$ cat src/rtl/signal_debouncer.sv
// Synchronises a raw one-bit input and accepts a new level only after it has held for STABLE_CYCLES sampled cycles.
// Latency: SYNC_STAGES + STABLE_CYCLES edges for a clean step; no backpressure, level in / level out.
module signal_debouncer #(
    parameter int unsigned STABLE_CYCLES = 16,
    parameter int unsigned SYNC_STAGES   = 2,
    parameter bit          RESET_VALUE   = 1'b0
) (
    input  logic clock,
    input  logic reset,
    input  logic signal,
    output logic debounced,
    output logic bouncing
);

    localparam int unsigned     CW   = $clog2(STABLE_CYCLES + 1);
    localparam logic [CW-1:0]   LAST = CW'(STABLE_CYCLES - 1);

    typedef enum logic {
        STABLE   = 1'b0,
        CHANGING = 1'b1
    } state_t;

    state_t        state, state_nxt;
    logic [CW-1:0] count, count_nxt;
    logic          level, level_nxt;
    logic          sampled;

    generate
        if (SYNC_STAGES == 0) begin : g_bypass
            assign sampled = signal;
        end else begin : g_sync
            logic [SYNC_STAGES-1:0] sync;

            always_ff @(posedge clock) begin
                if (reset) begin
                    sync <= {SYNC_STAGES{RESET_VALUE}};
                end else begin
                    sync[0] <= signal;
                    for (int i = 1; i < SYNC_STAGES; i++) begin
                        sync[i] <= sync[i-1];
                    end
                end
            end

            assign sampled = sync[SYNC_STAGES-1];
        end
    endgenerate

    always_ff @(posedge clock) begin
        if (reset) begin
            state <= STABLE;
            count <= '0;
            level <= RESET_VALUE;
        end else begin
            state <= state_nxt;
            count <= count_nxt;
            level <= level_nxt;
        end
    end

    // Any sample matching the current level cancels a pending change outright.
    always_comb begin
        state_nxt = state;
        count_nxt = count;
        level_nxt = level;
        if (sampled == level) begin
            state_nxt = STABLE;
            count_nxt = '0;
        end else if (count == LAST) begin
            state_nxt = STABLE;
            count_nxt = '0;
            level_nxt = sampled;
        end else begin
            state_nxt = CHANGING;
            count_nxt = count + CW'(1);
        end
    end

    always_comb begin
        debounced = level;
        bouncing  = (state == CHANGING);
    end

endmodule
$ cat config.mk
export PLATFORM = ihp-sg13g2
export DESIGN_NAME = signal_debouncer
export DESIGN_NICKNAME = d
export VERILOG_FILES = /design/src/rtl/signal_debouncer.sv
export SDC_FILE = /design/constraint.sdc
export NUM_CORES = 1
export LEC_CHECK = 0
export BUFFER_PORTS_ARGS = -buffer_cell sg13g2_buf_2
export CAP_MARGIN = 20
export CORE_AREA = 18 18 81 84
export CTS_CLUSTER_DIAMETER = 150
export DETAILED_ROUTE_END_ITERATION = 8
export DIE_AREA = 0 0 99 102
export SETUP_SLACK_MARGIN = 0.1
export SLEW_MARGIN = 20
export SYNTH_ARGS = -nofsm -noshare
export SYNTH_HDL_FRONTEND = slang
export SYNTH_SLANG_ARGS = --single-unit
$ cat constraint.sdc
create_clock -name clock -period 1.98 [get_ports clock]
set_input_delay 0.594 -clock clock [delete_from_list [all_inputs] [get_ports clock]]
set_output_delay 0.594 -clock clock [all_outputs]
set_load 0.02 [all_outputs]
# --- Yosys cells after proc, flatten, opt, wreduce, memory -nomap -nowiden ---
# Cells that the tools add are included.
totals:
  mem_bits_rw: 0
  rom_bits: 0
  n_memories: 0
  regBits: 9
  word_cells: 12
  out_inout_bits: 2
  latch_bits: 0
  in_bits: 3
op_classes:
  div_mod_pow: 0
  shifts: 0
  reduce_logical: 3
  eq_ne: 2
  bitwise_logic: 1
  n_addsub: 1
  n_lt_le_gt_ge: 0
  mux: 1
  n_mul: 0
ops:
  columns: ["operator", "n"]
  rows:
  - ["$add 5x1->5 const B", 1]
  - ["$eq 5x4->1 const B", 1]
  - ["$reduce_or 3->1", 1]
  - ["$reduce_and 2->1", 1]
  - ["$reduce_or 2->1", 1]
  - ["$eq 1x1->1", 1]
  - ["$mux 1", 1]
  - ["$not 1->1", 1]

# --- Longest topological paths before layout ---
# Gate-level depths: netlist of run 1.
depth:
  depth_word: 3
  ltp_mapped: 3
  mapped_depth_nobuf: 3

# --- Worst setup path after synthesis of run 1 ---
# Ideal clock, no wire load.
synth_path:
  path_type: "input -> register"
  from: "input port reset"
  to: "register count[1]"
  required_time_ps: 1857
  setup_ps: 123
  path_slack_ps: 1064
  path_buffers: 0
  arrival_ps: 793
  path_stages: 2
  cell_sequence: "nand2b_1 > nor2_1"
synth_via:
  elab_chain_cells: 1
synth_rtl:
  columns: ["element", "line_no", "text"]
  rows:
  - ["start: declaration", "9", "input logic reset,"]
  - ["$reduce_or 3->1 (no source line)", null, null]
  - ["end signal: assignment", "56", "count <= count_nxt;"]
  - ["end: declaration", "24", "logic [CW-1:0] count, count_nxt;"]
# No other way between the ends.
# A chain may end at the register's enable or synchronous reset.

# --- Worst setup path in the final report of run 1 ---
layout_path:
  from: "register level (netlist: debounced)"
  to: "output port debounced"
layout_rtl:
  columns: ["element", "line_no", "text"]
  rows:
  - ["start: declaration", "25", "logic level, level_nxt;"]
  - ["start signal: assignment", "57", "level <= level_nxt;"]
  - ["end: declaration", "11", "output logic debounced,"]
# No word-level cell between the ends.

==> results of run 1 <==
## logic make-up after synthesis
kind of cell     Yosys count  share of synthesized area (%)
multiplexers               1                           2.75
flip-flops                 9                           66.9
other                      1                           1.10
XOR/XNOR                   4                           8.82
AND/OR/NAND/NOR           16                           20.4
## cell usage after synthesis
cell,n
dfrbpq_1,9
nor2_1,6
nor2b_1,4
xor2_1,3
nand2_1,2
mux2_1,1
nand2b_1,1
nand3_1,1
nand4_1,1
nor2_2,1
tiehi,1
xnor2_1,1
## layout by cell type, fill, tap and decap left out
master / instances
buf_2: 7
dfrbpq_1: 9
inv_1: 1
mux2_1: 1
nand2_1: 2
nand2b_1: 1
nand3_1: 1
nand4_1: 1
nor2_1: 6
nor2_2: 1
nor2b_1: 4
tiehi: 9
xnor2_1: 1
xor2_1: 3
## routing by layer
metal	up-vias	part of all wire [%]	track usage, %
Metal5	-	0	0
Metal3	2	48	2.45
Metal4	0	0.26	0
Metal2	85	51	3.01
Metal1	128	-	-
## sequential cells by signal, indices dropped and copies added (netlist names)
register	flops
debounced	1
bouncing	1
g_sync.sync	2
count	5
## per-stage QoR
stage	cells	utilization, %
after CTS	47	19.6
after global placement	43	18.8
after detailed placement	43	18.8
final	47	19.6
after global routing	47	19.6
after floorplan	39	-
## power by group through the flow
stage | combinational [W] | sequential [W] | clock, W
6_report | 0.00000735 | 0.000249 | 0.0000698
2_1_floorplan | 0.00000441 | 0.000252 | 0
5_1_grt | 0.00000831 | 0.000248 | 0.0000826
3_3_place_gp | 0.00000708 | 0.000252 | 0
3_5_place_dp | 0.00000723 | 0.000252 | 0
4_1_cts | 0.00000724 | 0.000248 | 0.0000744
## cell type report
cell class              count  share of cell area (%)
flip-flops and latches      9                    56.1
multi-input cells          21                    26.8
tie cells                   9                    8.31
repair buffers              4                    4.62
clock buffers               3                    3.46
clock inverters             1                   0.693
## worst min path at each step
stage,start,to,slack [ps]
2_1_floorplan,g_sync.sync[0]$_SDFF_PP0_,g_sync.sync[1]$_SDFF_PP0_,240
3_3_place_gp,g_sync.sync[0]$_SDFF_PP0_,g_sync.sync[1]$_SDFF_PP0_,250
3_5_place_dp,g_sync.sync[0]$_SDFF_PP0_,g_sync.sync[1]$_SDFF_PP0_,260
4_1_cts,g_sync.sync[0]$_SDFF_PP0_,g_sync.sync[1]$_SDFF_PP0_,270
5_1_grt,g_sync.sync[0]$_SDFF_PP0_,g_sync.sync[1]$_SDFF_PP0_,280
6_report,g_sync.sync[0]$_SDFF_PP0_,g_sync.sync[1]$_SDFF_PP0_,270
==> impl_metrics.env, run 1 <==
export IMPL_finalClockSkew_ps=1.49
export IMPL_whs_path_depth=1
export IMPL_regToRegSetupSlack_ps=1200
export IMPL_grt_max_degree=7
export IMPL_detail_route_antenna_nets=0
export IMPL_routed_via_density=4.57
export IMPL_power_density_mw_per_mm2=415
export IMPL_clock_sinks=9
export IMPL_nets=51
export IMPL_vdd_drop_max_v=0.000628
export IMPL_netlist_instances=31
export IMPL_cts_tree="done"
export IMPL_insertion_delay_ps=160
export IMPL_r2r_end="debounced$_SDFFE_PP0P_"
export IMPL_p_sw_share_pct=13.2
export IMPL_slowest_stage="dfrbpq_1"
export IMPL_worst_pin_slew_ps=153
export IMPL_fp_dieW_um=99
export IMPL_drv_cap=0
export IMPL_multiInputGateArea_um2=210
export IMPL_wl_metal4_um=2
export IMPL_placed_area_um2=753
export IMPL_dr_first_iter_drc_count=14
export IMPL_syn_avg_cell_area_um2=21.2
export IMPL_drtPass1Iterations=2
export IMPL_setup_violations=0
export IMPL_cp_startpoint="debounced$_SDFFE_PP0P_"
export IMPL_drt_wl_total_um=768
export IMPL_antenna_cells=0
export IMPL_n_tap_cell=0
export IMPL_fin_crit_ps=1080
export IMPL_path_max_fanout=3
export IMPL_regArea_um2=441
export IMPL_finalPower_w=0.000326
export IMPL_cts_root_buf="buf_2"
export IMPL_max_freq_mhz=925
export IMPL_r2r_cells=3
export IMPL_fin_ws_ps=899
export IMPL_dp_hpwl_um=618
export IMPL_ys_ff_latch=9
export IMPL_crit_type="flop to output pin"
export IMPL_cts_buffer_depth=2
export IMPL_cp_start_kind="flop"
export IMPL_slew_violations=0
export IMPL_worst_setup_path_end_kind="output pin"
export IMPL_maxSlewHeadroom_pct=93.9
export IMPL_yosys_area_top_type="dfrbpq_1"
export IMPL_area_growth_pct=19.3
export IMPL_syn_area_um2=659
export IMPL_metal3RoutedLength_um=371
export IMPL_ctsHoldBuffers=0
export IMPL_grt_usage_pct=1.36
export IMPL_wl_metal2_um=394
export IMPL_htreeDepth=1
export IMPL_finalCritPeriodShare_pct=54.6
export IMPL_arrival_ps=490
export IMPL_pwr_share_clk_pct=21.4
export IMPL_grt_overflow_total=0
export IMPL_status="finished clean"
export IMPL_post_cts_setup_buffer_count=0
export IMPL_min_path_type="flop to flop"
export IMPL_max_stage_delay_ps=220
export IMPL_antenna_found_initial=0
export IMPL_yosysWarningCount=1
export IMPL_internal_power_w=0.000282
export IMPL_die_h_um=102
export IMPL_holdWs_ps=268
export IMPL_p_switching_w=0.0000430
export IMPL_p_leak_nw=202
export IMPL_pwr_share_seq_pct=76.3
export IMPL_critPathBufInv=1
export IMPL_io_buffers=4
export IMPL_combPwrFrac_pct=2.3
export IMPL_drive_above_1_share_pct=17.0
export IMPL_cp_required_ps=1390
export IMPL_rsz0062_at_grt="false"
export IMPL_grt_pass1_vias=229
export IMPL_fin_setup_tns_ps=0
export IMPL_drv_fanout=0
export IMPL_yosysTopAreaCellShare_pct=66.9
export IMPL_core_region_area_mm2=0.00401
export IMPL_start_util_pct=16.4
export IMPL_wl_per_cell_um=16.3
export IMPL_grt_pass1_wl_um=1360
export IMPL_endpoint="debounced"
export IMPL_crit_chain="buf_2"
export IMPL_rows=17
export IMPL_crit_family="flip-flops"
export IMPL_yosysSeqAreaShare_pct=66.9
export IMPL_cts_clk_slew_worst_paths_ps=50
export IMPL_ys_top_cells_by_area="dfrbpq_1, nor2_1, xor2_1"
export IMPL_cts_repair_resized=0
export IMPL_drcViolationCount=0
export IMPL_fin_area_um2=786
export IMPL_path_depth=1
export IMPL_ys_types=12
export IMPL_gp_congestion=0.448
export IMPL_vias=215
export IMPL_hold_viol=0
export IMPL_numCtsBuffers=3
export IMPL_reg2reg_from="count[1]$_SDFF_PP0_"
export IMPL_n_fill_cell=294
export IMPL_io_pins=5
export IMPL_dp_slack_ps=901
export IMPL_die_area_mm2=0.0101
Note: power is estimated with default switching activity, not from simulation.
==> run 2, diff against run 1 <==
clock period = 0.9 ns   (was 1.98 ns; I/O delays follow)
==> run 2 against run 1 <==
  * Global-route usage shrank 0.073 points
  * Combinational power grew 120%
  * Final area grew 1.4%
  * Critical path type is now flop to flop
  * Critical endpoint is now debounced$_SDFFE_PP0P_
==> impl_metrics.env, run 2 (synthesis results as in run 1) <==
export IMPL_status="finished clean"
export IMPL_hold_viol=0
export IMPL_fin_crit_ps=758
export IMPL_numCtsBuffers=3
export IMPL_maxSlewHeadroom_pct=93.8
export IMPL_ctsHoldBuffers=0
export IMPL_core_region_area_mm2=0.00401
export IMPL_drt_wl_total_um=745
export IMPL_routed_via_density=4.48
export IMPL_final_common_cell="tiehi"
export IMPL_dp_hpwl_um=571
export IMPL_antenna_found_initial=0
export IMPL_crit_type="flop to flop"
export IMPL_combPwrFrac_pct=2.2
export IMPL_place_inst=43
export IMPL_arrival_ps=810
export IMPL_start_util_pct=16.4
export IMPL_cts_buffer_depth=2
export IMPL_p_leak_nw=201
export IMPL_cp_required_ps=950
export IMPL_worst_setup_path_end_kind="flop"
export IMPL_nets=52
export IMPL_dr_first_iter_drc_count=7
export IMPL_grt_pass1_wl_um=1250
export IMPL_drv_cap=0
export IMPL_clock_sinks=9
export IMPL_rows=17
export IMPL_die_area_mm2=0.0101
export IMPL_pwr_share_clk_pct=21.7
export IMPL_layout_common_cells="tiehi, dfrbpq_1, buf_2"
export IMPL_drcViolationCount=0
export IMPL_regMostFlops="count"
export IMPL_reg_top3="count: 5 flops, g_sync.sync: 2 flops"
export IMPL_n_tap_cell=0
export IMPL_detail_route_antenna_nets=0
export IMPL_gp_congestion=0.452
export IMPL_cts_clk_slew_worst_paths_ps=60
export IMPL_worst_pin_slew_ps=154
export IMPL_cp_start_kind="flop"
export IMPL_min_path_type="primary input to flop"
export IMPL_fin_setup_tns_ps=0
export IMPL_insertion_delay_ps=160
export IMPL_rsz0062_at_grt="false"
export IMPL_vias=215
export IMPL_max_freq_mhz=1320
export IMPL_io_buffers=4
export IMPL_slew_violations=0
export IMPL_finalCritPeriodShare_pct=84.2
export IMPL_grt_max_degree=7
export IMPL_die_h_um=102
export IMPL_largest_reg_flops=5
export IMPL_drtPass1Iterations=4
export IMPL_wl_per_cell_um=15.5
export IMPL_cts_root_buf="buf_2"
export IMPL_p_sw_share_pct=13.5
export IMPL_vdd_drop_max_v=0.00158
export IMPL_path_max_fanout=4
export IMPL_power_density_mw_per_mm2=903
export IMPL_fp_dieW_um=99
export IMPL_internal_power_w=0.000622
export IMPL_grt_usage_pct=1.28
export IMPL_drive_above_1_share_pct=20.8
export IMPL_setup_violations=0
export IMPL_finalClockSkew_ps=3.19
export IMPL_p_switching_w=0.0000974
export IMPL_grt_overflow_total=0
export IMPL_n_fill_cell=293
export IMPL_final_cells=48
export IMPL_antenna_cells=0
export IMPL_io_pins=5
export IMPL_cts_tree="done"
export IMPL_grt_pass1_vias=218
export IMPL_area_growth_pct=20.9
export IMPL_pwr_share_seq_pct=76.0
export IMPL_htreeDepth=1
export IMPL_drv_fanout=0
run 2: cell count changes in the layout (fill, tap and decap cells not counted), sizes merged:
| cell | delta |
|---|---|
| buf | +1 |
run 2: cell type report:
class / count / area, µm² / share of cell area, %
repair buffers: 5 / 43.5 / 5.47
tie cells: 9 / 65.3 / 8.20
flip-flops and latches: 9 / 445 / 55.8
clock buffers: 3 / 27.2 / 3.42
multi-input cells: 21 / 210 / 26.4
clock inverters: 1 / 5.44 / 0.683
run 2: repair_timing:
| item | CTS | global route |
|---|---|---|
| resized for setup | 0 | 2 |
| endpoints found under the setup margin | 0 | 2 |
| hold endpoints to repair | 0 | 0 |
| setup buffers | 0 | 1 |
run 2: worst max-delay path, stage by stage, from the launching register on:
cell,delay [ps]
dfrbpq_1,220
nand4_1,170
nor2_2,90
mux2_1,170
run 2: final timing paths:
kind / start / endpoint / slack (ps) / depth (start not counted)
max reg2reg: count[1]$_SDFF_PP0_ / debounced$_SDFFE_PP0P_ / 140 / 3
min reg2reg: g_sync.sync[0]$_SDFF_PP0_ / g_sync.sync[1]$_SDFF_PP0_ / 260 / 1
max: count[1]$_SDFF_PP0_ / debounced$_SDFFE_PP0P_ / 140 / 3
min: reset / g_sync.sync[1]$_SDFF_PP0_ / 240 / 2
run 2: metal layers:
layer   wire, µm  track usage, %  up-vias
Metal1         -               -      129
Metal5         0               0        -
Metal3       374            2.34        3
Metal4        15               0        0
Metal2       355            2.82       83
run 2: power by group through the flow:
| stage | sequential, W | clock [W] | combinational, W |
|---|---|---|---|
| after detailed placement | 0.000555 | 0 | 0.0000160 |
| final | 0.000547 | 0.000156 | 0.0000160 |
| after CTS | 0.000545 | 0.000170 | 0.0000160 |
| after global placement | 0.000555 | 0 | 0.0000158 |
| after floorplan | 0.000555 | 0 | 0.00000969 |
| after global routing | 0.000546 | 0.000185 | 0.0000184 |
run 2: stage by stage:
stage          util (%)  power [W]  worst slack (ps)  instance area [µm²]  hold slack (ps)
4_1_cts            19.6   0.000731               122                  786              238
5_1_grt            19.9   0.000749              94.5                  797              232
3_5_place_dp       18.8   0.000571               136                  753              251
6_report           19.9   0.000720               142                  797              245
2_1_floorplan         -   0.000565               186                  717              243
3_3_place_gp       18.8   0.000571               144                  753              248
==> run 3, diff against run 2 <==
clock period = 0.8 ns   (was 0.9 ns; I/O delays follow)
==> run 3 against run 2 <==
  * Clock skew shrank 1.6 ps
  * Sequential power rose by 12%
  * Count of clock-buffer cells in the layout stayed put
  * Combinational power up 38%
  * Final cell count grew 15%
  * Die area unchanged
  * Global-route usage up 0.21 points
  * First-iteration DRC count increased by 43%
  * Final area rose by 12%
  * Hold slack got worse by 27 ps
  * Critical endpoint unchanged
==> impl_metrics.env, run 3 (synthesis results as in run 1) <==
export IMPL_arrival_ps=830
export IMPL_start_util_pct=16.4
export IMPL_min_path_type="primary input to flop"
export IMPL_grt_max_degree=7
export IMPL_drive_above_1_share_pct=34.5
export IMPL_drcViolationCount=0
export IMPL_min_from="reset"
export IMPL_finalPower_w=0.000815
export IMPL_maxSlewHeadroom_pct=92.9
export IMPL_wl_per_cell_um=17.2
export IMPL_rows=17
export IMPL_cts_clk_slew_worst_paths_ps=60
export IMPL_largest_reg_flops=5
export IMPL_clock_sinks=9
export IMPL_n_fill_cell=292
export IMPL_wl_metal4_um=35
export IMPL_grt_overflow_total=0
export IMPL_grt_usage_pct=1.49
export IMPL_drt_wl_total_um=947
export IMPL_worst_setup_path_end_kind="flop"
export IMPL_place_inst=45
export IMPL_routed_via_density=4.53
export IMPL_dr_first_iter_drc_count=10
export IMPL_wl_metal2_um=540
export IMPL_drv_fanout=0
export IMPL_reg2reg_from="count[0]$_SDFF_PP0_"
export IMPL_finalClockSkew_ps=1.64
export IMPL_cp_required_ps=850
export IMPL_drtPass1Iterations=4
export IMPL_io_buffers=4
export IMPL_die_area_mm2=0.0101
export IMPL_fin_area_um2=891
export IMPL_insertion_delay_ps=160
export IMPL_vias=249
export IMPL_ctsHoldBuffers=0
export IMPL_nets=59
export IMPL_cts_tree="done"
export IMPL_n_tap_cell=0
export IMPL_fp_dieW_um=99
export IMPL_numCtsBuffers=3
export IMPL_cts_buffer_depth=2
export IMPL_dp_hpwl_um=620
export IMPL_drv_cap=0
export IMPL_status="finished clean"
export IMPL_dp_slack_ps=31.4
export IMPL_crit_type="flop to flop"
export IMPL_die_h_um=102
export IMPL_vdd_drop_max_v=0.00395
export IMPL_detail_route_antenna_nets=0
export IMPL_core_region_area_mm2=0.00401
export IMPL_p_leak_nw=196
export IMPL_grt_pass1_wl_um=1480
export IMPL_path_max_fanout=2
export IMPL_holdWs_ps=218
export IMPL_fin_ws_ps=23.6
export IMPL_final_cells=55
export IMPL_worst_pin_slew_ps=178
export IMPL_placed_area_um2=767
export IMPL_finalCritPeriodShare_pct=97.0
export IMPL_regMostFlops="count"
export IMPL_metal3RoutedLength_um=371
export IMPL_setup_violations=0
export IMPL_cts_root_buf="buf_2"
export IMPL_gp_congestion=0.451
export IMPL_cp_start_kind="flop"
export IMPL_antenna_found_initial=0
export IMPL_final_common_cell="tiehi"
export IMPL_antenna_cells=0
export IMPL_reg_top3="count: 5 flops, g_sync.sync: 2 flops"
export IMPL_power_density_mw_per_mm2=915
export IMPL_max_freq_mhz=1290
export IMPL_rsz0062_at_grt="true"
export IMPL_fin_crit_ps=776
export IMPL_htreeDepth=1
export IMPL_grt_pass1_vias=252
export IMPL_slew_violations=0
export IMPL_io_pins=5
export IMPL_hold_viol=0
export IMPL_layout_common_cells="tiehi, buf_2, dfrbpq_1, buf_1, nor2_2"
export IMPL_area_growth_pct=35.3
export IMPL_cp_startpoint="count[0]$_SDFF_PP0_"
==> run 3: per-layer routing <==
layer / vias up / part of all wire (%) / global-route usage [%]
Metal1: 143 / - / -
Metal2: 99 / 57 / 3.57
Metal3: 7 / 39 / 2.49
Metal4: 0 / 3.7 / 0
Metal5: - / 0 / 0
==> run 3: report_power, final <==
| part | internal [W] | switching [W] | total [W] |
|---|---|---|---|
| registers | 0.000613 | 0.00000160 | 0.000615 |
| clock network | 0.0000783 | 0.000100 | 0.000179 |
| logic | 0.00000991 | 0.0000121 | 0.0000220 |
==> run 3: path summary, 6_finish.rpt <==
| check | to | cells past startpoint | slack, ps |
|---|---|---|---|
| hold / removal | g_sync.sync[0]$_SDFF_PP0_ | 2 | 220 |
| setup reg to reg | debounced$_SDFFE_PP0P_ | 3 | 20 |
| hold reg to reg | g_sync.sync[1]$_SDFF_PP0_ | 1 | 270 |
| setup / recovery | debounced$_SDFFE_PP0P_ | 3 | 20 |
==> run 3: repair_timing <==
item / 4_1_cts / 5_1_grt
endpoints found under the setup margin: 8 / 9
pin swaps: 4 / 5
setup buffers: 5 / 1
gates resized for setup: 5 / 7
==> run 3: final cells by class <==
class	instances	area (µm²)	area share (%)
clock inverters	1	5.44	0.611
tie cells	9	65.3	7.33
multi-input cells	21	234	26.3
repair buffers	12	112	12.6
clock buffers	3	27.2	3.05
flip-flops and latches	9	446	50.1
==> run 3: per-stage QoR <==
stage	util (%)	setup TNS [ps]
global route	22.2	-58.9
CTS	21.4	0
detailed placement	19.1	0
global placement	19.1	0
finish	22.2	0
floorplan	-	0
==> run 3: worst max-delay path, cell delays in order, from the launching register on <==
cell and delay (ps):
dfrbpq_1 200, nand4_1 180, nor2_2 110, mux2_1 170
